**src/rtl/hazard_controller_pkg.sv**
```systemverilog
// Shared types and constants for the pipeline hazard controller.
// Control bundles are packed in the order the top drives its output ports.
package hazard_controller_pkg;

  typedef enum logic [0:0] {
    RUN      = 1'b0,
    MDU_WAIT = 1'b1
  } hazard_state_type;

  typedef struct packed {
    logic pc_stall;
    logic if_id_stall;
    logic if_id_flush;
    logic id_ex_flush;
    logic ex_stall;
  } hazard_ctrl_type;

  localparam logic [4:0] REG_ZERO = 5'd0;

  localparam hazard_ctrl_type CTRL_NONE   = hazard_ctrl_type'(5'b00000);
  localparam hazard_ctrl_type CTRL_FREEZE = hazard_ctrl_type'(5'b11001);
  localparam hazard_ctrl_type CTRL_BUBBLE = hazard_ctrl_type'(5'b11010);
  localparam hazard_ctrl_type CTRL_FLUSH  = hazard_ctrl_type'(5'b00110);

endpackage

```
**src/rtl/hazard_controller_load_use_detector.sv**
```systemverilog
// Flags a decode instruction that reads the destination of a load sitting in execute.
// x0 is never a real dependency, so a load targeting it is ignored.
module load_use_detector
  import hazard_controller_pkg::*;
(
  input  logic [4:0] id_rs1,
  input  logic [4:0] id_rs2,
  input  logic       id_uses_rs1,
  input  logic       id_uses_rs2,
  input  logic       ex_mem_read,
  input  logic [4:0] ex_rd,
  output logic       hit
);

  logic rs1_match;
  logic rs2_match;

  always_comb begin
    rs1_match = id_uses_rs1 && (id_rs1 == ex_rd);
    rs2_match = id_uses_rs2 && (id_rs2 == ex_rd);
    hit       = ex_mem_read && (ex_rd != REG_ZERO) && (rs1_match || rs2_match);
  end

endmodule

```
**src/rtl/hazard_controller.sv**
```systemverilog
// Stall/flush sequencer for the 5-stage core: load-use bubbles, taken-branch flushes,
// multi-cycle MDU waits with a watchdog, memory freezes, and a stall-cycle perf counter.
module hazard_controller
  import hazard_controller_pkg::*;
#(
  parameter int MDU_TIMEOUT = 40,
  parameter int CNT_WIDTH   = 32
) (
  input  logic                 clk,
  input  logic                 reset_n,
  input  logic [4:0]           id_rs1,
  input  logic [4:0]           id_rs2,
  input  logic                 id_uses_rs1,
  input  logic                 id_uses_rs2,
  input  logic                 ex_mem_read,
  input  logic [4:0]           ex_rd,
  input  logic                 ex_branch_taken,
  input  logic                 ex_mdu_start,
  input  logic                 mdu_done,
  input  logic                 mem_stall,
  output logic                 pc_stall,
  output logic                 if_id_stall,
  output logic                 if_id_flush,
  output logic                 id_ex_flush,
  output logic                 ex_stall,
  output logic                 mdu_timeout,
  output logic [CNT_WIDTH-1:0] stall_cycles,
  output hazard_state_type     dbg_state
);

  localparam int WD_W = $clog2(MDU_TIMEOUT + 1);
  localparam logic [WD_W-1:0] WD_LAST = WD_W'(MDU_TIMEOUT - 1);
  localparam logic [WD_W-1:0] WD_ONE  = WD_W'(1);

  hazard_state_type     state_q, state_d;
  logic [WD_W-1:0]      wd_cnt_q, wd_cnt_d;
  logic                 mdu_timeout_q, mdu_timeout_d;
  logic [CNT_WIDTH-1:0] stall_cycles_q, stall_cycles_d;
  hazard_ctrl_type      ctrl;
  hazard_ctrl_type      ctrl_out;
  logic                 load_use_hit;

  load_use_detector u_load_use_detector (
    .id_rs1      (id_rs1),
    .id_rs2      (id_rs2),
    .id_uses_rs1 (id_uses_rs1),
    .id_uses_rs2 (id_uses_rs2),
    .ex_mem_read (ex_mem_read),
    .ex_rd       (ex_rd),
    .hit         (load_use_hit)
  );

  // Priority: memory freeze, then branch flush, then MDU entry, then load-use bubble.
  always_comb begin
    ctrl          = CTRL_NONE;
    state_d       = state_q;
    wd_cnt_d      = wd_cnt_q;
    mdu_timeout_d = mdu_timeout_q;
    if (mem_stall) begin
      ctrl = CTRL_FREEZE;
    end else if (state_q == RUN) begin
      if (ex_branch_taken) begin
        ctrl = CTRL_FLUSH;
      end else if (ex_mdu_start && !mdu_done) begin
        ctrl     = CTRL_FREEZE;
        state_d  = MDU_WAIT;
        wd_cnt_d = WD_ONE;
      end else if (load_use_hit) begin
        ctrl = CTRL_BUBBLE;
      end
    end else if (!mdu_done) begin
      ctrl = CTRL_FREEZE;
      if (wd_cnt_q == WD_LAST) begin
        mdu_timeout_d = 1'b1;
        state_d       = RUN;
        wd_cnt_d      = '0;
      end else begin
        wd_cnt_d = wd_cnt_q + WD_ONE;
      end
    end else begin
      state_d  = RUN;
      wd_cnt_d = '0;
    end
  end

  always_comb begin
    stall_cycles_d = stall_cycles_q;
    if (ctrl.pc_stall && (stall_cycles_q != {CNT_WIDTH{1'b1}})) begin
      stall_cycles_d = stall_cycles_q + 1'b1;
    end
    ctrl_out = reset_n ? ctrl : CTRL_NONE;
  end

  always_ff @(posedge clk or negedge reset_n) begin
    if (!reset_n) begin
      state_q        <= RUN;
      wd_cnt_q       <= '0;
      mdu_timeout_q  <= 1'b0;
      stall_cycles_q <= '0;
    end else begin
      state_q        <= state_d;
      wd_cnt_q       <= wd_cnt_d;
      mdu_timeout_q  <= mdu_timeout_d;
      stall_cycles_q <= stall_cycles_d;
    end
  end

  assign pc_stall     = ctrl_out.pc_stall;
  assign if_id_stall  = ctrl_out.if_id_stall;
  assign if_id_flush  = ctrl_out.if_id_flush;
  assign id_ex_flush  = ctrl_out.id_ex_flush;
  assign ex_stall     = ctrl_out.ex_stall;
  assign mdu_timeout  = mdu_timeout_q;
  assign stall_cycles = stall_cycles_q;
  assign dbg_state    = state_q;

endmodule

```
**config.mk**
```make
export PLATFORM = ihp-sg13g2
export DESIGN_NAME = hazard_controller
export DESIGN_NICKNAME = d
export VERILOG_FILES = /design/src/rtl/hazard_controller_pkg.sv /design/src/rtl/hazard_controller_load_use_detector.sv /design/src/rtl/hazard_controller.sv
export SDC_FILE = /design/constraint.sdc
export NUM_CORES = 1
export LEC_CHECK = 0
export BUFFER_PORTS_ARGS = -buffer_cell sg13g2_buf_2
export CORE_AREA = 35 35 119 122
export CTS_CLUSTER_SIZE = 4
export DETAILED_ROUTE_END_ITERATION = 7
export DIE_AREA = 0 0 154 157
export PLACE_DENSITY = 0.95
export SETUP_SLACK_MARGIN = 0.02
export SYNTH_ARGS = -nofsm -noshare
export SYNTH_HDL_FRONTEND = slang
export SYNTH_HIERARCHICAL = 1
export SYNTH_SLANG_ARGS = --single-unit
```
**constraint.sdc**
```tcl
create_clock -name clk -period 2.5 [get_ports clk]
set_clock_uncertainty 0.05 [all_clocks]
set_input_delay 0.25 -clock clk [delete_from_list [all_inputs] [get_ports clk]]
set_output_delay 0.25 -clock clk [all_outputs]
set_load 0.02 [all_outputs]
```
**ihp-sg13g2_excerpts/config.mk**
```make
# Some lines of ihp-sg13g2/config.mk
# The design's config.mk overrides what is set with ?=.
export DONT_USE_CELLS += \
sg13g2_lgcp_1 \
sg13g2_sighold \
sg13g2_slgcp_1 \
sg13g2_dfrbp_2
export IO_PLACER_V ?= Metal2
export IO_PLACER_H ?= Metal3
export MIN_ROUTING_LAYER    ?= Metal2
export MAX_ROUTING_LAYER    ?= Metal5
```
**ihp-sg13g2_excerpts/tech.lef**
```lef
# Some lines of ihp-sg13g2/lef/sg13g2_tech.lef
LAYER Metal1
  TYPE ROUTING ;
  DIRECTION HORIZONTAL ;
  PITCH 0.42 ;
  WIDTH 0.16 ;
END Metal1
LAYER Metal2
  TYPE ROUTING ;
  DIRECTION VERTICAL ;
  PITCH 0.48 ;
  WIDTH 0.20 ;
END Metal2
LAYER Metal3
  TYPE ROUTING ;
  DIRECTION HORIZONTAL ;
  PITCH 0.42 ;
  WIDTH 0.20 ;
END Metal3
LAYER Metal4
  TYPE ROUTING ;
  DIRECTION VERTICAL ;
  PITCH 0.48 ;
  WIDTH 0.20 ;
END Metal4
LAYER Metal5
  TYPE ROUTING ;
  DIRECTION HORIZONTAL ;
  PITCH 0.42 ;
  WIDTH 0.20 ;
END Metal5
# Some lines of ihp-sg13g2/lef/sg13g2_stdcell.lef
SITE CoreSite
  CLASS CORE ;
  SIZE 0.48 BY 3.78 ;
END CoreSite
```
**ihp-sg13g2_excerpts/setRC.tcl**
```tcl
# Some lines of ihp-sg13g2/setRC.tcl
# Resistance in kohm and capacitance in pF, per um of wire. Final timing uses extracted values instead.
set_layer_rc -layer Metal2 -resistance 2.53519E-03 -capacitance 1.69121E-04
set_layer_rc -layer Metal3 -resistance 1.54329E-03 -capacitance 1.82832E-04
set_layer_rc -layer Metal4 -resistance 6.31424E-04 -capacitance 1.66454E-04
set_layer_rc -layer Metal5 -resistance 6.84051E-04 -capacitance 8.57431E-05
set_wire_rc -signal -resistance 2.07259E-03 -capacitance 1.73072E-04
set_wire_rc -clock -resistance 2.48603E-03 -capacitance 1.44812E-04
```
**ihp-sg13g2_excerpts/cells.lib**
```liberty
/* Excerpt of the cell library that the flow read, with its values unchanged. It holds, for a
   selection of cell families, the type with the most total area after synthesis (run 1). It also
   covers part of the worst setup path after synthesis (run 1). Delay tables are given for some arcs
   of that path, cut to the rows and columns near its slews and loads. Of an arc's conditions, only
   those that set its delay on the path are kept. Everything else is left out. */
/* ihp-sg13g2/lib/sg13g2_stdcell_typ_1p20V_25C.lib */
library (sg13g2_stdcell_typ_1p20V_25C) {
  delay_model : table_lookup;
  capacitive_load_unit (1,pf);
  leakage_power_unit : "1pW";
  time_unit : "1ns";
  voltage_unit : "1V";
  nom_temperature : 25;
  nom_voltage : 1.2;
  operating_conditions (sg13g2_stdcell_typ_1p20V_25C) {
    process : 1;
    temperature : 25;
    voltage : 1.2;
  }
  lu_table_template (TIMING_DELAY_7x7ds1) {
    variable_1 : input_net_transition;
    variable_2 : total_output_net_capacitance;
  }
  cell (sg13g2_a21oi_1) {
    area : 9.072;
    cell_leakage_power : 114.477;
    pin (Y) {
      direction : "output";
      function : "!((A1*A2)+B1)";
      timing () {
        related_pin : "A2";
        timing_sense : negative_unate;
        timing_type : combinational;
        cell_rise (TIMING_DELAY_7x7ds1) {
          index_1 ("0.0186, 0.0966, 0.174");
          index_2 ("0.001, 0.0234");
          values ( \
            "0.0549455, 0.186451", \
            "0.0831245, 0.219637", \
            "0.100136, 0.247476" \
          );
        }
      }
    }
    pin (A1) {
      direction : "input";
      capacitance : 0.00301392;
    }
    pin (A2) {
      direction : "input";
      capacitance : 0.00304949;
    }
    pin (B1) {
      direction : "input";
      capacitance : 0.00287829;
    }
  }
  cell (sg13g2_buf_2) {
    area : 9.072;
    pin (X) {
      direction : "output";
      function : "A";
      timing () {
        related_pin : "A";
        timing_sense : positive_unate;
        timing_type : combinational;
        cell_rise (TIMING_DELAY_7x7ds1) {
          index_1 ("0.0186, 0.0966, 0.174, 0.3294");
          index_2 ("0.001, 0.0468, 0.078");
          values ( \
            "0.0560683, 0.126202, 0.169967", \
            "0.0935084, 0.164723, 0.20844", \
            "0.117733, 0.190429, 0.234213", \
            "0.152792, 0.229717, 0.272788" \
          );
        }
      }
    }
    pin (A) {
      direction : "input";
      capacitance : 0.00261926;
    }
  }
  cell (sg13g2_dfrbpq_1) {
    area : 48.9888;
    cell_leakage_power : 510.516;
    pin (Q) {
      direction : "output";
      function : "IQ";
    }
    pin (CLK) {
      direction : "input";
      capacitance : 0.00276968;
    }
    pin (D) {
      direction : "input";
      capacitance : 0.00141962;
    }
    pin (RESET_B) {
      direction : "input";
      capacitance : 0.00508666;
    }
    ff (IQ,IQN) {
      clear : "RESET_B'";
      clocked_on : "CLK";
      next_state : "D";
    }
  }
  cell (sg13g2_nand3_1) {
    area : 9.072;
    cell_leakage_power : 87.1848;
    pin (Y) {
      direction : "output";
      function : "!(A*B*C)";
      timing () {
        related_pin : "B";
        timing_sense : negative_unate;
        timing_type : combinational;
        cell_fall (TIMING_DELAY_7x7ds1) {
          index_1 ("0.0186, 0.0966");
          index_2 ("0.001, 0.0234, 0.039");
          values ( \
            "0.0533148, 0.188643, 0.281644", \
            "0.0793009, 0.223065, 0.316535" \
          );
        }
      }
      timing () {
        related_pin : "C";
        timing_sense : negative_unate;
        timing_type : combinational;
        cell_fall (TIMING_DELAY_7x7ds1) {
          index_1 ("0.0186, 0.0966");
          index_2 ("0.001, 0.0234, 0.039");
          values ( \
            "0.0571511, 0.192513, 0.285443", \
            "0.0828929, 0.223763, 0.317191" \
          );
        }
      }
    }
    pin (A) {
      direction : "input";
      capacitance : 0.00287977;
    }
    pin (B) {
      direction : "input";
      capacitance : 0.00300949;
    }
    pin (C) {
      direction : "input";
      capacitance : 0.00297917;
    }
  }
  cell (sg13g2_nand4_1) {
    area : 10.8864;
    pin (Y) {
      direction : "output";
      function : "!(A*B*C*D)";
      timing () {
        related_pin : "D";
        timing_sense : negative_unate;
        timing_type : combinational;
        cell_fall (TIMING_DELAY_7x7ds1) {
          index_1 ("0.0186, 0.0966, 0.174");
          index_2 ("0.001, 0.0234, 0.039");
          values ( \
            "0.0829563, 0.26089, 0.383439", \
            "0.108794, 0.289985, 0.412895", \
            "0.1265, 0.313436, 0.436884" \
          );
        }
      }
    }
    pin (A) {
      direction : "input";
      capacitance : 0.00287103;
    }
    pin (B) {
      direction : "input";
      capacitance : 0.00301034;
    }
    pin (C) {
      direction : "input";
      capacitance : 0.00302907;
    }
    pin (D) {
      direction : "input";
      capacitance : 0.00299934;
    }
  }
  cell (sg13g2_nor4_2) {
    area : 21.7728;
    pin (Y) {
      direction : "output";
      function : "!(A+B+C+D)";
      timing () {
        related_pin : "A";
        timing_sense : negative_unate;
        timing_type : combinational;
        cell_rise (TIMING_DELAY_7x7ds1) {
          index_1 ("0.0186, 0.0966");
          index_2 ("0.001, 0.0468");
          values ( \
            "0.111204, 0.386114", \
            "0.13666, 0.41212" \
          );
        }
      }
    }
    pin (A) {
      direction : "input";
      capacitance : 0.00575888;
    }
    pin (B) {
      direction : "input";
      capacitance : 0.00571716;
    }
    pin (C) {
      direction : "input";
      capacitance : 0.00567206;
    }
    pin (D) {
      direction : "input";
      capacitance : 0.00553397;
    }
  }
  cell (sg13g2_o21ai_1) {
    area : 9.072;
    cell_leakage_power : 126.64;
    pin (Y) {
      direction : "output";
      function : "!((A1+A2)*B1)";
    }
    pin (A1) {
      direction : "input";
      capacitance : 0.00337155;
    }
    pin (A2) {
      direction : "input";
      capacitance : 0.0033406;
    }
    pin (B1) {
      direction : "input";
      capacitance : 0.00320963;
    }
  }
  cell (sg13g2_xnor2_1) {
    area : 14.5152;
    cell_leakage_power : 194.767;
    pin (Y) {
      direction : "output";
      function : "!(A^B)";
      timing () {
        related_pin : "B";
        timing_sense : positive_unate;
        timing_type : combinational;
        when : "A";
        cell_fall (TIMING_DELAY_7x7ds1) {
          index_1 ("0.0966, 0.174");
          index_2 ("0.001, 0.0234, 0.039");
          values ( \
            "0.103958, 0.197621, 0.261463", \
            "0.124748, 0.219568, 0.283388" \
          );
        }
      }
    }
    pin (A) {
      direction : "input";
      capacitance : 0.00562179;
    }
    pin (B) {
      direction : "input";
      capacitance : 0.00508831;
    }
  }
}
```
* After elaboration in Yosys (flattened, before gate mapping) *
Index checks and enable logic that the tools add are counted.

word-level totals
  input port bits = 24
  flip-flop bits (word level) = 40

cells by class
  $add $sub $neg = 2
  mux-type cells = 17
  equality and inequality tests = 5
  reduce and logical (&&, ||, !) cells = 12
  bitwise operators = 2

operators with widths
  operator                                        number
  two-way mux 5 bit                               7
  adder 32 x 1 -> 32 bit (second input constant)  1
  != test 32 bit (second input constant)          1
  two-way mux 6 bit                               5
  equality test 5 bit                             2
  adder 6 x 1 -> 6 bit (second input constant)    1
  equality test 6 bit (second input constant)     1
  logical AND 1 bit                               6
  two-way mux 1 bit                               5
  nonzero test 5 bit                              1
  AND reduction 4 bit                             1
  AND reduction 3 bit                             1
  != test 2 x 1 -> 1 bit (second input constant)  1
  inverter 1 bit                                  2
  nonzero test 2 bit                              1
  zero test 1 bit                                 1
  logical OR 1 bit                                1

* Logic depth before layout (Yosys ltp) *
Gate-level depths: netlist (run 1).

  depth after elaboration = 10
  depth in mapped cells = 9
  gate-level depth less buffers = 8

* Cells and area by module *
The synthesis (run 1) kept the hierarchy.

by module, submodules not included
  module             area an instance (µm²)  cells each  times used
  hazard_controller  3,648.6                 203         1
  load_use_detector  239.5                   17          1

* Worst setup path after synthesis (run 1) *
OpenSTA, ideal clock, no wires.

  kind = input-to-reg
  from = input id_rs1[4]
  to = register stall_cycles_q[11], in the netlist stall_cycles[11]
  arrival time = 1,430 ps
  setup slack = 895 ps
  data required time = 2,325 ps
  stages on the path = 9
  cell sequence = xor2_1 -> nor4_2 -> nand3_1 -> a21oi_1 -> nand3_1 -> a221oi_1 -> buf_2 -> nand4_1 -> xnor2_1

between the ends
  cells in the longest elaborated chain, start to end = 10

RTL lines
  what                    RTL line                                   source
  start, declared         hazard_controller.sv:11                    input logic [4:0] id_rs1,
  equality test 5 bit     hazard_controller_load_use_detector.sv:19  rs1_match = id_uses_rs1 && (id_rs1 == ex_rd);
  logical AND 1 bit       hazard_controller_load_use_detector.sv:19
  logical OR 1 bit        hazard_controller_load_use_detector.sv:21  hit = ex_mem_read && (ex_rd != REG_ZERO) && (rs1_match || rs2_match);
  logical AND 1 bit       hazard_controller_load_use_detector.sv:21
  named net load_use_hit  hazard_controller.sv:41                    logic load_use_hit;
  two-way mux 5 bit       hazard_controller.sv:68                    end else if (load_use_hit) begin
  two-way mux 5 bit       hazard_controller.sv:64                    end else if (ex_mdu_start && !mdu_done) begin
  two-way mux 5 bit       hazard_controller.sv:62                    if (ex_branch_taken) begin
  two-way mux 5 bit       hazard_controller.sv:61                    end else if (state_q == RUN) begin
  two-way mux 5 bit       hazard_controller.sv:59                    if (mem_stall) begin
  logical AND 1 bit       hazard_controller.sv:88                    if (ctrl.pc_stall && (stall_cycles_q != {CNT_WIDTH{1'b1}})) begin
  end signal, assigned    hazard_controller.sv:104                   stall_cycles_q <= stall_cycles_d;
  end, declared           hazard_controller.sv:38                    logic [CNT_WIDTH-1:0] stall_cycles_q, stall_cycles_d;

The timed path passes the listed nets, and every way through them passes these cells.
A chain may end at the register's enable or synchronous reset.

* Worst setup path after layout (run 1) *
  from = input ex_rd[4]
  to = register stall_cycles_q[11], in the netlist stall_cycles[11]

between the ends
  cells in the longest elaborated chain, start to end = 10
  elaborated cells on any way between the ends = 14
  classes of those cells = eq/ne: 2; mux: 5; reduce/logical: 7

RTL lines
  what                                           RTL line                                                                              source
  start, declared                                hazard_controller.sv:16                                                               input logic [4:0] ex_rd,
  equality test 5 bit, on equally long branches  hazard_controller_load_use_detector.sv:19, hazard_controller_load_use_detector.sv:20
  logical AND 1 bit, on equally long branches    hazard_controller_load_use_detector.sv:19, hazard_controller_load_use_detector.sv:20
  logical OR 1 bit                               hazard_controller_load_use_detector.sv:21
  logical AND 1 bit (*)                          hazard_controller_load_use_detector.sv:21
  named net load_use_hit                         hazard_controller.sv:41
  two-way mux 5 bit (*)                          hazard_controller.sv:68
  two-way mux 5 bit (*)                          hazard_controller.sv:64
  two-way mux 5 bit (*)                          hazard_controller.sv:62
  two-way mux 5 bit (*)                          hazard_controller.sv:61
  two-way mux 5 bit (*)                          hazard_controller.sv:59
  logical AND 1 bit (*)                          hazard_controller.sv:88

Mark *: on every way through the listed nets, which the timed path passes. The rest lies on a longest branch.

* Cells and area after synthesis (run 1), for the excerpt's cell types *
cells by type
  library cell                   number  total area (µm²)
  dfrbpq_1                       40      1,959.6
  xnor2_1                        26      377.4
  nand3_1                        22      199.6
  nand4_1                        14      152.4
  o21ai_1                        13      117.9
  a21oi_1                        8       72.6
  nor4_2                         2       43.5
  buf_2                          2       18.1
  types not in the excerpt (20)  93      947.0
  total                          220     3,888.1

* Cell delays on the worst setup path before layout (run 1) *
OpenSTA, ideal clock, no wires.

start of the path
  kind = input-to-reg
  arrival at the input port = 0.2500 ns

arc by arc
  library cell  pins     edges         input slew (ns)  load capacitance (pF)  arc delay (ns)  arrival at the output (ns)
  xor2_1        A -> X   fall -> fall  0.0000           0.0058                 0.0940          0.3440
  nor4_2        A -> Y   fall -> rise  0.0523           0.0031                 0.1349          0.4789
  nand3_1       B -> Y   rise -> fall  0.0916           0.0030                 0.0904          0.5693
  a21oi_1       A2 -> Y  fall -> rise  0.0577           0.0061                 0.0995          0.6688
  nand3_1       C -> Y   rise -> fall  0.0798           0.0206                 0.1997          0.8685
  a221oi_1      A2 -> Y  fall -> rise  0.1911           0.0027                 0.1881          1.0565
  buf_2         A -> X   rise -> rise  0.1108           0.0237                 0.1334          1.1899
  nand4_1       D -> Y   rise -> fall  0.0616           0.0051                 0.1298          1.3198
  xnor2_1       B -> Y   fall -> fall  0.1128           0.0014                 0.1101          1.4298

end of the path
  arrival time = 1.4298 ns
  data required time = 2.3253 ns
  setup slack = 0.8954 ns

==> results by group, run 1 <==
Detailed routing
  – Average wire per standard cell: 28.52 um
  – Starting DRT DRC Count: 119
  – First-pass detailed-route iteration total: 4
  – DRC viols: 0
  – Metal3 Routed Length: 3067 um
  – Total number of vias: 1798
  – Number of nets with antenna violations after routing: 0
  – Routed Metal4 length: 118 um
  – Detailed-route wire length: roughly 8300 um
  – Vias per inst: 6.158
  – WL Metal2: 5142 um

Clock tree
  – Number of buffers on the longest clock path: 2
  – Number of buffers added to fix hold violations after cts: 0
  – Total clock buffers created by CTS: 9
  – Worst-Skew Late Latency: 0.23 ns
  – Clock Sinks: 40
  – Clock tree from TritonCTS: built
  – Post-CTS Repair Setup Buffers: 0
  – Number of gates given a new drive strength after cts: 0
  – Clock tree root buffer cell: sg13g2_buf_4
  – CTS H-tree lvls: 3
  – Clock transition at the registers of the reported paths: 0.04 ns

Yosys
  – Proportion of synthesized chip area in sequential cells: 0.5040
  – Syn nets: approximately 240
  – Share of cell area taken by muxes after synthesis: 0.01400
  – Share of the synthesized netlist area taken by xor and xnor gates: 0.1344
  – Simple-Gate Fraction of Synth Area: 0.2413
  – Number of distinct standard cells referenced by the synthesized netlist: 28
  – Post-synthesis cell count: 220
  – Compound-Gate Fraction of Synth Area: 0.07463
  – Average size of a mapped cell: between 15 and 20 um^2
  – Count of yosys warnings during synthesis: 4
  – Cell area after synthesis: 0.003888 mm^2
  – Number of register bits inferred by synthesis: 40
  – Largest family of logic cells by synthesized area: simple AND/OR/NAND/NOR gates

Cells and area
  – Most frequent cells in the layout: sg13g2_buf_2, sg13g2_dfrbpq_1, sg13g2_xnor2_1
  – Most common cell after layout, fill and taps aside: sg13g2_buf_2
  – Total of fill cells in the finished design: 368
  – Count of inserted antenna diode cells: 0
  – Layout cell share with drive strength beyond 1: 0.2534
  – Synth-to-layout area growth: 17.08%
  – Number of nets at the end of the flow: between 300 and 400
  – Non-filler instance count after layout: 292

Placed design
  – Number of buffers inserted by port buffering: 62
  – Placer congestion estimate: 0.4961
  – Placed wire-length estimate: slightly below 7000 um
  – Number of cells after detailed placement: about 280

Setup path
  – Crit path capture type: flop
  – Data arrival, critical path: 1.96 ns
  – Worst setup path category: in -> reg
  – Cell count of the worst reg-to-reg path: 5
  – Crit path max fanout: 7
  – Startpoint Class: input pin
  – Data required time of the worst path: 2.56 ns

Timing
  – Setup TNS: 0 ns
  – Remaining max-slew budget at the tightest pin: 0.7856
  – Final count of negative-setup-slack endpoints: 0
  – Tightest Pin Transition: 0.5375 ns
  – Setup repair after global routing missed its margin: false
  – Worst hold-check slack: 0.1990 ns
  – Final Hold Viols: 0
  – Fmax: 526.6 MHz
  – Time the worst path needs with I/O delays and setup: 1.899 ns
  – Final worst-path cycle share: 0.7596
  – Pins over their fanout limit: 0
  – Final Slew Violations: 0

Hold path
  – Worst min-delay path class: in -> async

Global routing
  – Wire length of the first global-routing pass: between 10000 and 15000 um
  – Initial antenna violation count: 0
  – All-Layer GR Usage: 0.04707
  – Via count of the first global-routing pass: 1852
  – Maximum number of pins on one net before global-route repair: 9
  – Residual overflow from global routing: 0

Floorplan
  – Die ar.: 0.02418 mm^2
  – Die width: 154 um
  – Site Rows: 22
  – Floorplan Core Area: slightly below 0.007 mm^2
  – Vertical extent of the die: between 150 and 200 um
  – Number of placed I/O pins: 63
  – Tap cells: 0
  – Effective utilization at floorplan: 0.5598

Power
  – Leakage power summed over all cells: 169.1 nW
  – Power density normalized to cell area: about 330 mW/mm^2
  – Peak supply drop: roughly 0.0085 V

Run status
  – Run status: complete, no violations

Run
  – Maxcap violations: 0
[worst paths after layout]
path,from,end,slack [ns]
setup / recovery,ex_rd[4],stall_cycles[11],0.60
hold / removal,reset_n,stall_cycles[24],0.20
setup reg to reg,dbg_state,stall_cycles[11],0.89
hold reg to reg,mdu_timeout,mdu_timeout,0.24
max in group asynchronous,reset_n,stall_cycles[1],1.49
min in group clk,mem_stall,wd_cnt_q[0],0.23
[routing by layer]
metal | up-vias | global-route usage | share of wire
Metal1 | 952 | - | -
Metal4 | 0 | 0 | 0.014
Metal3 | 29 | 0.06546 | 0.37
Metal2 | 817 | 0.1305 | 0.62
Metal5 | - | 0 | 0
[flip-flops by register name, indices dropped and copies added (netlist names)]
| name | flops |
|---|---|
| stall_cycles | 32 |
| wd_cnt_q | 6 |
| dbg_state | 1 |
| mdu_timeout | 1 |
[synth_stat cells]
cell,instances,area share
sg13g2_dfrbpq_1,40,0.50
sg13g2_xnor2_1,26,0.097
sg13g2_nand3_1,22,0.051
sg13g2_nand2_1,20,0.037
sg13g2_nand4_1,14,0.039
sg13g2_o21ai_1,13,0.030
sg13g2_xor2_1,10,0.037
sg13g2_nor2_1,9,0.017
sg13g2_a21oi_1,8,0.019
sg13g2_inv_1,8,0.011
sg13g2_nor3_1,7,0.016
sg13g2_and4_1,5,0.019
sg13g2_and3_1,4,0.013
sg13g2_a21o_1,3,0.0098
sg13g2_a22oi_1,3,0.0084
sg13g2_and2_1,3,0.0070
sg13g2_mux2_1,3,0.014
sg13g2_nand2b_1,3,0.0070
sg13g2_nor2b_1,3,0.0070
sg13g2_or2_1,3,0.0070
sg13g2_buf_1,2,0.0037
sg13g2_buf_2,2,0.0047
sg13g2_buf_8,2,0.012
sg13g2_nor4_1,2,0.0056
sg13g2_nor4_2,2,0.011
sg13g2_a21oi_2,1,0.0037
sg13g2_a221oi_1,1,0.0037
sg13g2_or4_1,1,0.0037
[worst max-delay path, stage by stage]
cell and delay (ns):
sg13g2_buf_2 0.08, sg13g2_xor2_1 0.11, sg13g2_nor4_2 0.15, sg13g2_nand3_1 0.11
sg13g2_a21oi_1 0.13, sg13g2_nand3_1 0.25, sg13g2_a221oi_1 0.53, sg13g2_nand4_1 0.22
sg13g2_xnor2_1 0.13
[where the power goes]
group / switching [mW] / internal (mW)
registers: 0.0520 / 0.959
clock network: 0.135 / 0.132
logic: 0.115 / 0.0871
total: 0.302 / 1.18
[per-stage QoR]
step | setup slack [ns] | util | cell area, um^2 | total power, mW
final | 0.6010 | 0.6554 | 4552 | 1.480
after global routing | 0.4604 | 0.6554 | 4552 | 1.534
after CTS | 0.6488 | 0.6554 | 4552 | 1.493
after detailed placement | 0.4030 | 0.6366 | 4422 | 1.228
after global placement | 0.5667 | 0.6366 | 4422 | 1.220
after floorplan | 0.8954 | - | 3888 | 1.133
[kinds of logic (layout without fill, tap and decap cells)]
kind of cell,Yosys count,count (layout)
buffers and inverters,14,86
flip-flops,40,40
XOR/XNOR,36,36
AND/OR/NAND/NOR,98,98
multiplexers,3,3
AO/OA/AOI/OAI,29,29
[cell type report]
class                      instances  area (um^2)  area share
multi-input combinational        166         1805      0.3966
inverter                           8        43.55    0.009566
timing repair buffer              69        613.3      0.1347
sequential                        40         1960      0.4304
clock buffer                       9        130.6     0.02870
Note: power is estimated with default switching activity, not from simulation.
==> inputs of run 2 (changes only) <==
Settings changed: ABC_AREA from default to 1, CORE_AREA 35 35 119 122 to 35 35 127 130, DIE_AREA 0 0 154 157 to 0 0 162 165, PLACE_DENSITY 0.95 to 0.91.
Clock period 2.5 ns to 1.9 ns, I/O delays scaled along.
==> results by group, run 2 <==
Yosys
  – Average size of a mapped cell: 15.33 um^2 (-13%)
  – Primary flip-flop cell chosen by synthesis mapping: sg13g2_dfrbpq_1
  – Largest family of logic cells by synthesized area: simple AND/OR/NAND/NOR gates
  – Share of the synthesized netlist area taken by xor and xnor gates: 0.09113 (-0.04326)
  – Post-synthesis cell count: 291 (+32%)
  – Compound-Gate Fraction of Synth Area: 0.1058 (+0.03113)
  – Count of yosys warnings during synthesis: 4 (unchanged)
  – Simple-Gate Fraction of Synth Area: 0.2433 (+0.002034)
  – Proportion of synthesized chip area in sequential cells: 0.4394 (-0.06459)
  – Syn nets: 315 (+29%)
  – Ranking of synthesized cells by instance count: sg13g2_nand2_1, sg13g2_dfrbpq_1, sg13g2_o21ai_1
  – Number of distinct standard cells referenced by the synthesized netlist: 27 (-3.6%)
  – Cell area after synthesis: 0.004460 mm^2 (+15%)
  – Share of cell area taken by muxes after synthesis: 0.004068 (-0.009931)
  – Fraction of post-synthesis cell area in the top cell type by area: 0.4394 (-0.06459)
  – Cells taking the most area after synthesis: sg13g2_dfrbpq_1, sg13g2_o21ai_1, sg13g2_nand2_1
  – Most area-hungry cell type in the Yosys netlist: sg13g2_dfrbpq_1
  – Number of register bits inferred by synthesis: 40 (unchanged)
  – Most frequent cell after synthesis: sg13g2_nand2_1

Timing
  – Final count of negative-setup-slack endpoints: 32 (+32)
  – Fmax: 470.0 MHz
  – Setup repair after global routing missed its margin: true
  – Remaining max-slew budget at the tightest pin: 0.8907 (+0.1051)
  – Final Slew Violations: 0 (unchanged)
  – Final Hold Viols: 0 (unchanged)
  – Time the worst path needs with I/O delays and setup: 2.128 ns
  – Pins over their fanout limit: 0 (unchanged)
  – Final worst-path cycle share: 1.120
  – Final critical-path setup slack: -0.2275 ns (-0.8285 ns)
  – Tightest Pin Transition: 0.2739 ns (-0.2636 ns)

Detailed routing
  – Number of nets with antenna violations after routing: 0 (unchanged)
  – Starting DRT DRC Count: 163 (+37%)
  – Total number of vias: 2280 (+27%)
  – Detailed-route wire length: 10020 um (+20%)
  – Average wire per standard cell: 23.63 um (-17%)
  – Vias per inst: 5.377 (-13%)
  – First-pass detailed-route iteration total: 4 (unchanged)
  – DRC viols: 0 (unchanged)

Global routing
  – Global Route Metal2 Usage: 0.1379 (+0.007360)
  – Fraction of Metal3 tracks used by global routing: 0.07388 (+0.008422)
  – Gr busiest metal: Metal2
  – Global-route track usage on Metal4: 0 (unchanged)
  – Residual overflow from global routing: 0 (unchanged)
  – All-Layer GR Usage: 0.05106 (+0.003989)
  – Via count of the first global-routing pass: 2295 (+24%)
  – Wire length of the first global-routing pass: 15400 um (+23%)
  – Initial antenna violation count: 0 (unchanged)
  – Maximum number of pins on one net before global-route repair: 9 (unchanged)

Setup path
  – Crit path max fanout: 8 (+1)
  – Worst setup path category: reg -> reg
  – Setup slack on the worst flop-to-flop path: -0.23 ns (-1.12 ns)
  – Data arrival, critical path: 2.17 ns (+0.21 ns)
  – Worst setup path startpoint: stall_cycles[1]
  – Crit path capture type: flop
  – R2r startpoint: stall_cycles[1]
  – Startpoint Class: flop
  – Data required time of the worst path: 1.94 ns (-0.62 ns)

Cells and area
  – Synth-to-layout area growth: 30.23%
  – Largest register FFs: 32 (unchanged)
  – Total area of multi-input combinational cells: 0.002039 mm^2 (+13%)
  – Final cell utilization of the core: 0.6983 (+0.04286)
  – Total of fill cells in the finished design: 394 (+7.1%)
  – Number of nets at the end of the flow: 443 (+39%)
  – Layout cell share with drive strength beyond 1: 0.3373 (+0.08384)
  – Most frequent cells in the layout: sg13g2_buf_2, sg13g2_buf_1, sg13g2_o21ai_1
  – Count of inserted antenna diode cells: 0 (unchanged)
  – Register Area: 0.001967 mm^2 (+0.37%)
  – Most common cell after layout, fill and taps aside: sg13g2_buf_2

Clock tree
  – Worst-Skew Late Latency: 0.23 ns (about the same)
  – Clock Sinks: 40 (unchanged)
  – Clock tree from TritonCTS: built
  – Number of buffers on the longest clock path: 2 (unchanged)
  – Clock transition at the registers of the reported paths: 0.05 ns (about the same)
  – Clock tree root buffer cell: sg13g2_buf_4
  – Number of buffers added to fix hold violations after cts: 0 (unchanged)
  – CTS H-tree lvls: 3 (unchanged)
  – Total clock buffers created by CTS: 9 (unchanged)

Run status
  – Violated checks: setup timing
  – Run status: finished with violations

Power
  – Final total power: 2.157 mW (+46%)
  – Leakage power summed over all cells: 199.0 nW (+18%)
  – Peak supply drop: 0.004125 V (-51%)
  – Power density normalized to cell area: 371.4 mW/mm^2 (+14%)

Hold path
  – Worst hold start: mem_stall
  – Worst min-delay path class: in -> reg

Placed design
  – Number of buffers inserted by port buffering: 62 (unchanged)
  – Placed wire-length estimate: 7852 um (+13%)
  – Placer congestion estimate: 0.5333 (+7.5%)

Floorplan
  – Site Rows: 24 (+9.1%)
  – Vertical extent of the die: 165 um (+5.1%)
  – Die width: 162 um (+5.2%)
  – Effective utilization at floorplan: 0.5362 (-0.02361)
  – Number of placed I/O pins: 63 (unchanged)
  – Die ar.: 0.02673 mm^2 (+11%)
  – Tap cells: 0 (unchanged)
  – Floorplan Core Area: 0.008317 mm^2 (+20%)

Run
  – Maxcap violations: 0 (unchanged)
-- run 2: cell types whose count changed in the layout (fill, tap and decap cells not counted), sizes merged, moves of 5 or more --
cell    delta
o21ai     +25
nand2b     +5
buf       +63
nand4      -9
nand2     +45
and4       -5
nor2       +9
inv       +32
nand3      -8
xnor2     -11
-- run 2: layer usage --
layer / wire length, um / share of wire
Metal5: 2 / 0.00020
Metal4: 158 / 0.016
Metal3: 4045 / 0.40
Metal2: 5813 / 0.58
-- run 2: worst max-delay path, stage by stage (launching register included) --
cell and delay [ns]:
sg13g2_dfrbpq_2 0.19, sg13g2_nand2_2 0.06, sg13g2_nor3_2 0.11, sg13g2_nand4_1 0.14
sg13g2_nor3_2 0.11, sg13g2_nand4_1 0.17, sg13g2_nor3_2 0.12, sg13g2_nand4_1 0.16
sg13g2_nor3_2 0.11, sg13g2_nand4_1 0.15, sg13g2_nor2_2 0.09, sg13g2_nand3_1 0.11
sg13g2_nand2_2 0.09, sg13g2_buf_8 0.10, sg13g2_buf_16 0.07, sg13g2_buf_16 0.07
sg13g2_nand2_2 0.04, sg13g2_o21ai_1 0.05
-- run 2: final cells by class --
type / instances / area share
Multi-Input combinational cell: 203 / 0.3511
Sequential cell: 40 / 0.3386
Timing Repair Buffer: 125 / 0.2381
Inverter: 40 / 0.04092
Clock buffer: 16 / 0.03124
-- run 2: logic make-up (layout without fill, tap and decap cells) --
kind of cell              count (synthesis)  count (layout)
muxes                                     1               1
and+or+nand+nor                         123             123
DFF                                      40              40
buffers and inverters                    48             181
xor gates and xnor gates                 28              28
AOI/OAI and AO/OA                        51              51
-- run 2: repair_timing --
action,in CTS,in global routing
setup endpoints to repair,32,32
pin swaps,9,12
resized for setup,28,8
setup buffers,28,3
-- run 2: through the flow --
stage | setup WS, ns | instances | hold WS, ns | setup TNS, ns | cell area (um^2)
floorplan | -0.6033 | 291 | 0.2114 | -18.96 | 4492
global placement | -0.03536 | 388 | 0.2212 | -0.4767 | 5162
CTS | -0.3006 | 427 | 0.08947 | -8.269 | 5741
detailed placement | -0.3817 | 389 | 0.2256 | -5.736 | 5169
finish | -0.2275 | 424 | 0.1055 | -6.138 | 5808
global route | -0.3805 | 424 | 0.08021 | -11.07 | 5808
-- run 2: report_power, final --
| part | internal, mW | total [mW] | switching, mW |
|---|---|---|---|
| registers | 1.25 | 1.28 | 0.0290 |
| logic | 0.219 | 0.459 | 0.241 |
| clock network | 0.215 | 0.414 | 0.199 |
-- run 2: path summary, 6_finish.rpt --
check	endpoint	cells past startpoint
min in group asynchronous	wd_cnt_q[0]	1
worst min-delay path	dbg_state	2
worst max-delay path	stall_cycles[20]	17
max in group asynchronous	stall_cycles[31]	4
worst min register to register	wd_cnt_q[1]	2
worst max register to register	stall_cycles[20]	17
==> inputs of run 3 (changes only) <==
Settings changed: SETUP_SLACK_MARGIN 0.02 to default.
==> results by group, run 3 (synthesis results as in run 2) <==
Hold path
  – Endpoint, Worst Hold: dbg_state
  – Worst hold start: mem_stall
  – Worst min-delay path class: in -> reg
  – Hold path depth: 2 (unchanged)

Cells and area
  – Number of nets at the end of the flow: 442 (-0.23%)
  – Layout cell share with drive strength beyond 1: 0.3357 (-0.001567)
  – Total area of multi-input combinational cells: 0.002039 mm^2 (unchanged)
  – Total of fill cells in the finished design: 394 (unchanged)
  – Non-filler instance count after layout: 423 (-0.24%)
  – Largest register FFs: 32 (unchanged)
  – Synth-to-layout area growth: 30.02%
  – Final cell utilization of the core: 0.6972 (-0.001090)
  – Count of inserted antenna diode cells: 0 (unchanged)
  – Most common cell after layout, fill and taps aside: sg13g2_buf_2
  – Most frequent cells in the layout: sg13g2_buf_2, sg13g2_buf_1, sg13g2_o21ai_1
  – Register Area: 0.001967 mm^2 (unchanged)

Power
  – Cell internal pwr: 1.688 mW (about the same)
  – Power density normalized to cell area: 372.3 mW/mm^2 (+0.24%)
  – Final total power: 2.159 mW (about the same)
  – Combinational cell fraction of total power: 0.213 (about the same)
  – Clock power frac: 0.193 (about the same)
  – Net switching power of the design: 0.4707 mW (+0.41%)
  – Share of power burned in registers: 0.594 (about the same)
  – Peak supply drop: 0.004125 V (about the same)
  – Leakage power summed over all cells: 199.6 nW (+0.30%)
  – Switching portion of total power: 0.2181 (+0.0007006)

Detailed routing
  – Metal3 Routed Length: 4043 um (about the same)
  – Routed Metal4 length: 160 um (+1.3%)
  – WL Metal2: 5813 um (unchanged)
  – Average wire per standard cell: 23.69 um (+0.25%)
  – Starting DRT DRC Count: 159 (-2.5%)
  – Vias per inst: 5.414 (+0.68%)
  – Total number of vias: 2290 (+0.44%)
  – Number of nets with antenna violations after routing: 0 (unchanged)
  – Detailed-route wire length: 10020 um (about the same)
  – DRC viols: 0 (unchanged)
  – First-pass detailed-route iteration total: 4 (unchanged)

Placed design
  – Number of cells after detailed placement: 389 (unchanged)
  – Placer congestion estimate: 0.5333 (unchanged)
  – Placed wire-length estimate: 7852 um (unchanged)
  – Number of buffers inserted by port buffering: 62 (unchanged)

Floorplan
  – Tap cells: 0 (unchanged)
  – Number of placed I/O pins: 63 (unchanged)
  – Die width: 162 um (unchanged)
  – Effective utilization at floorplan: 0.5362 (unchanged)
  – Site Rows: 24 (unchanged)
  – Die ar.: 0.02673 mm^2 (unchanged)
  – Vertical extent of the die: 165 um (unchanged)
  – Floorplan Core Area: 0.008317 mm^2 (unchanged)

Timing
  – Worst hold-check slack: 0.1029 ns (-0.002523 ns)
  – Final worst-path cycle share: 1.120 (about the same)
  – Final Slew Violations: 0 (unchanged)
  – Tightest Pin Transition: 0.2739 ns (-0.00001454 ns)
  – Fmax: 470.0 MHz (about the same)
  – Final count of negative-setup-slack endpoints: 32 (unchanged)
  – Pins over their fanout limit: 0 (unchanged)
  – Setup repair after global routing missed its margin: true
  – Time the worst path needs with I/O delays and setup: 2.128 ns (+0.00006700 ns)
  – Final critical-path setup slack: -0.2276 ns (-0.00006700 ns)
  – Remaining max-slew budget at the tightest pin: 0.8908 (about the same)
  – Final Hold Viols: 0 (unchanged)

Clock tree
  – Total clock buffers created by CTS: 9 (unchanged)
  – CTS H-tree lvls: 3 (unchanged)
  – Worst-Skew Late Latency: 0.23 ns (about the same)
  – Number of buffers added to fix hold violations after cts: 0 (unchanged)
  – Clock Sinks: 40 (unchanged)
  – Number of buffers on the longest clock path: 2 (unchanged)
  – Clock tree from TritonCTS: built
  – Clock transition at the registers of the reported paths: 0.05 ns (about the same)
  – Clock tree root buffer cell: sg13g2_buf_4

Setup path
  – Cell count of the worst reg-to-reg path: 17 (unchanged)
  – Endpoint of the most critical register-to-register path: stall_cycles[20]
  – Data arrival, critical path: 2.17 ns (about the same)
  – Crit path capture type: flop
  – Worst setup path category: reg -> reg
  – Worst setup path startpoint: stall_cycles[1]
  – Setup slack on the worst flop-to-flop path: -0.23 ns (about the same)
  – Data required time of the worst path: 1.94 ns (about the same)
  – Crit path max fanout: 8 (unchanged)
  – R2r startpoint: stall_cycles[1]
  – Startpoint Class: flop

Global routing
  – Global-route track usage on Metal4: 0 (unchanged)
  – Maximum number of pins on one net before global-route repair: 9 (unchanged)
  – Residual overflow from global routing: 0 (unchanged)
  – Gr busiest metal: Metal2
  – Via count of the first global-routing pass: 2289 (-0.26%)
  – Global Route Metal2 Usage: 0.1377 (-0.0001690)
  – Initial antenna violation count: 0 (unchanged)
  – Fraction of Metal3 tracks used by global routing: 0.07388 (unchanged)
  – Wire length of the first global-routing pass: 15380 um (-0.14%)
  – All-Layer GR Usage: 0.05103 (about the same)

Run status
  – Run status: finished with violations
  – Violated checks: setup timing

Run
  – Maxcap violations: 0 (unchanged)
==> run 3: area by class of cell <==
cell class,instances,area share
sequential,40,0.3392
timing repair buffer,124,0.2369
inverter,40,0.04099
clock buffer,16,0.03129
multi-input combinational,203,0.3517
==> run 3: critical path: stages, from the launching register on <==
cell and delay, ns:
sg13g2_dfrbpq_2 0.19, sg13g2_nand2_2 0.06, sg13g2_nor3_2 0.11, sg13g2_nand4_1 0.14, sg13g2_nor3_2 0.11, sg13g2_nand4_1 0.17
sg13g2_nor3_2 0.12, sg13g2_nand4_1 0.16, sg13g2_nor3_2 0.11, sg13g2_nand4_1 0.15, sg13g2_nor2_2 0.09, sg13g2_nand3_1 0.11
sg13g2_nand2_2 0.09, sg13g2_buf_8 0.10, sg13g2_buf_16 0.07, sg13g2_buf_16 0.07, sg13g2_nand2_2 0.04, sg13g2_o21ai_1 0.05
==> run 3: power groups by stage <==
stage | clock (mW) | combinational (mW) | sequential, mW
after floorplan | 0 | 0.201 | 1.35
after global placement | 0 | 0.379 | 1.30
after detailed placement | 0 | 0.392 | 1.30
after CTS | 0.423 | 0.446 | 1.28
after global routing | 0.465 | 0.501 | 1.29
final | 0.416 | 0.459 | 1.28
==> run 3: timing repair <==
| action | CTS | global route |
|---|---|---|
| setup buffers | 28 | 3 |
| endpoints found under the setup margin | 32 | 32 |
| pin swaps | 11 | 12 |
| gates resized for setup | 28 | 8 |
==> run 3: worst max path at each step <==
| stage | depth (start not counted) | end |
|---|---|---|
| after floorplan | 16 | stall_cycles[10] |
| after global placement | 16 | stall_cycles[21] |
| after detailed placement | 17 | stall_cycles[21] |
| after CTS | 17 | stall_cycles[20] |
| after global routing | 17 | stall_cycles[20] |
| final | 17 | stall_cycles[20] |
==> run 3: metrics by stage <==
stage / setup TNS, ns / instance area [um^2] / worst slack [ns]
after floorplan: -18.96 / 4492 / -0.6033
after global placement: -0.4767 / 5162 / -0.03536
after detailed placement: -5.736 / 5169 / -0.3817
after CTS: -8.269 / 5732 / -0.3006
after global routing: -11.02 / 5799 / -0.3805
final: -6.100 / 5799 / -0.2276
==> run 3: layer usage <==
layer,part of all wire,up-vias
Metal1,-,1234
Metal4,0.016,2
Metal5,0.00020,-
Metal2,0.58,1008
Metal3,0.40,46
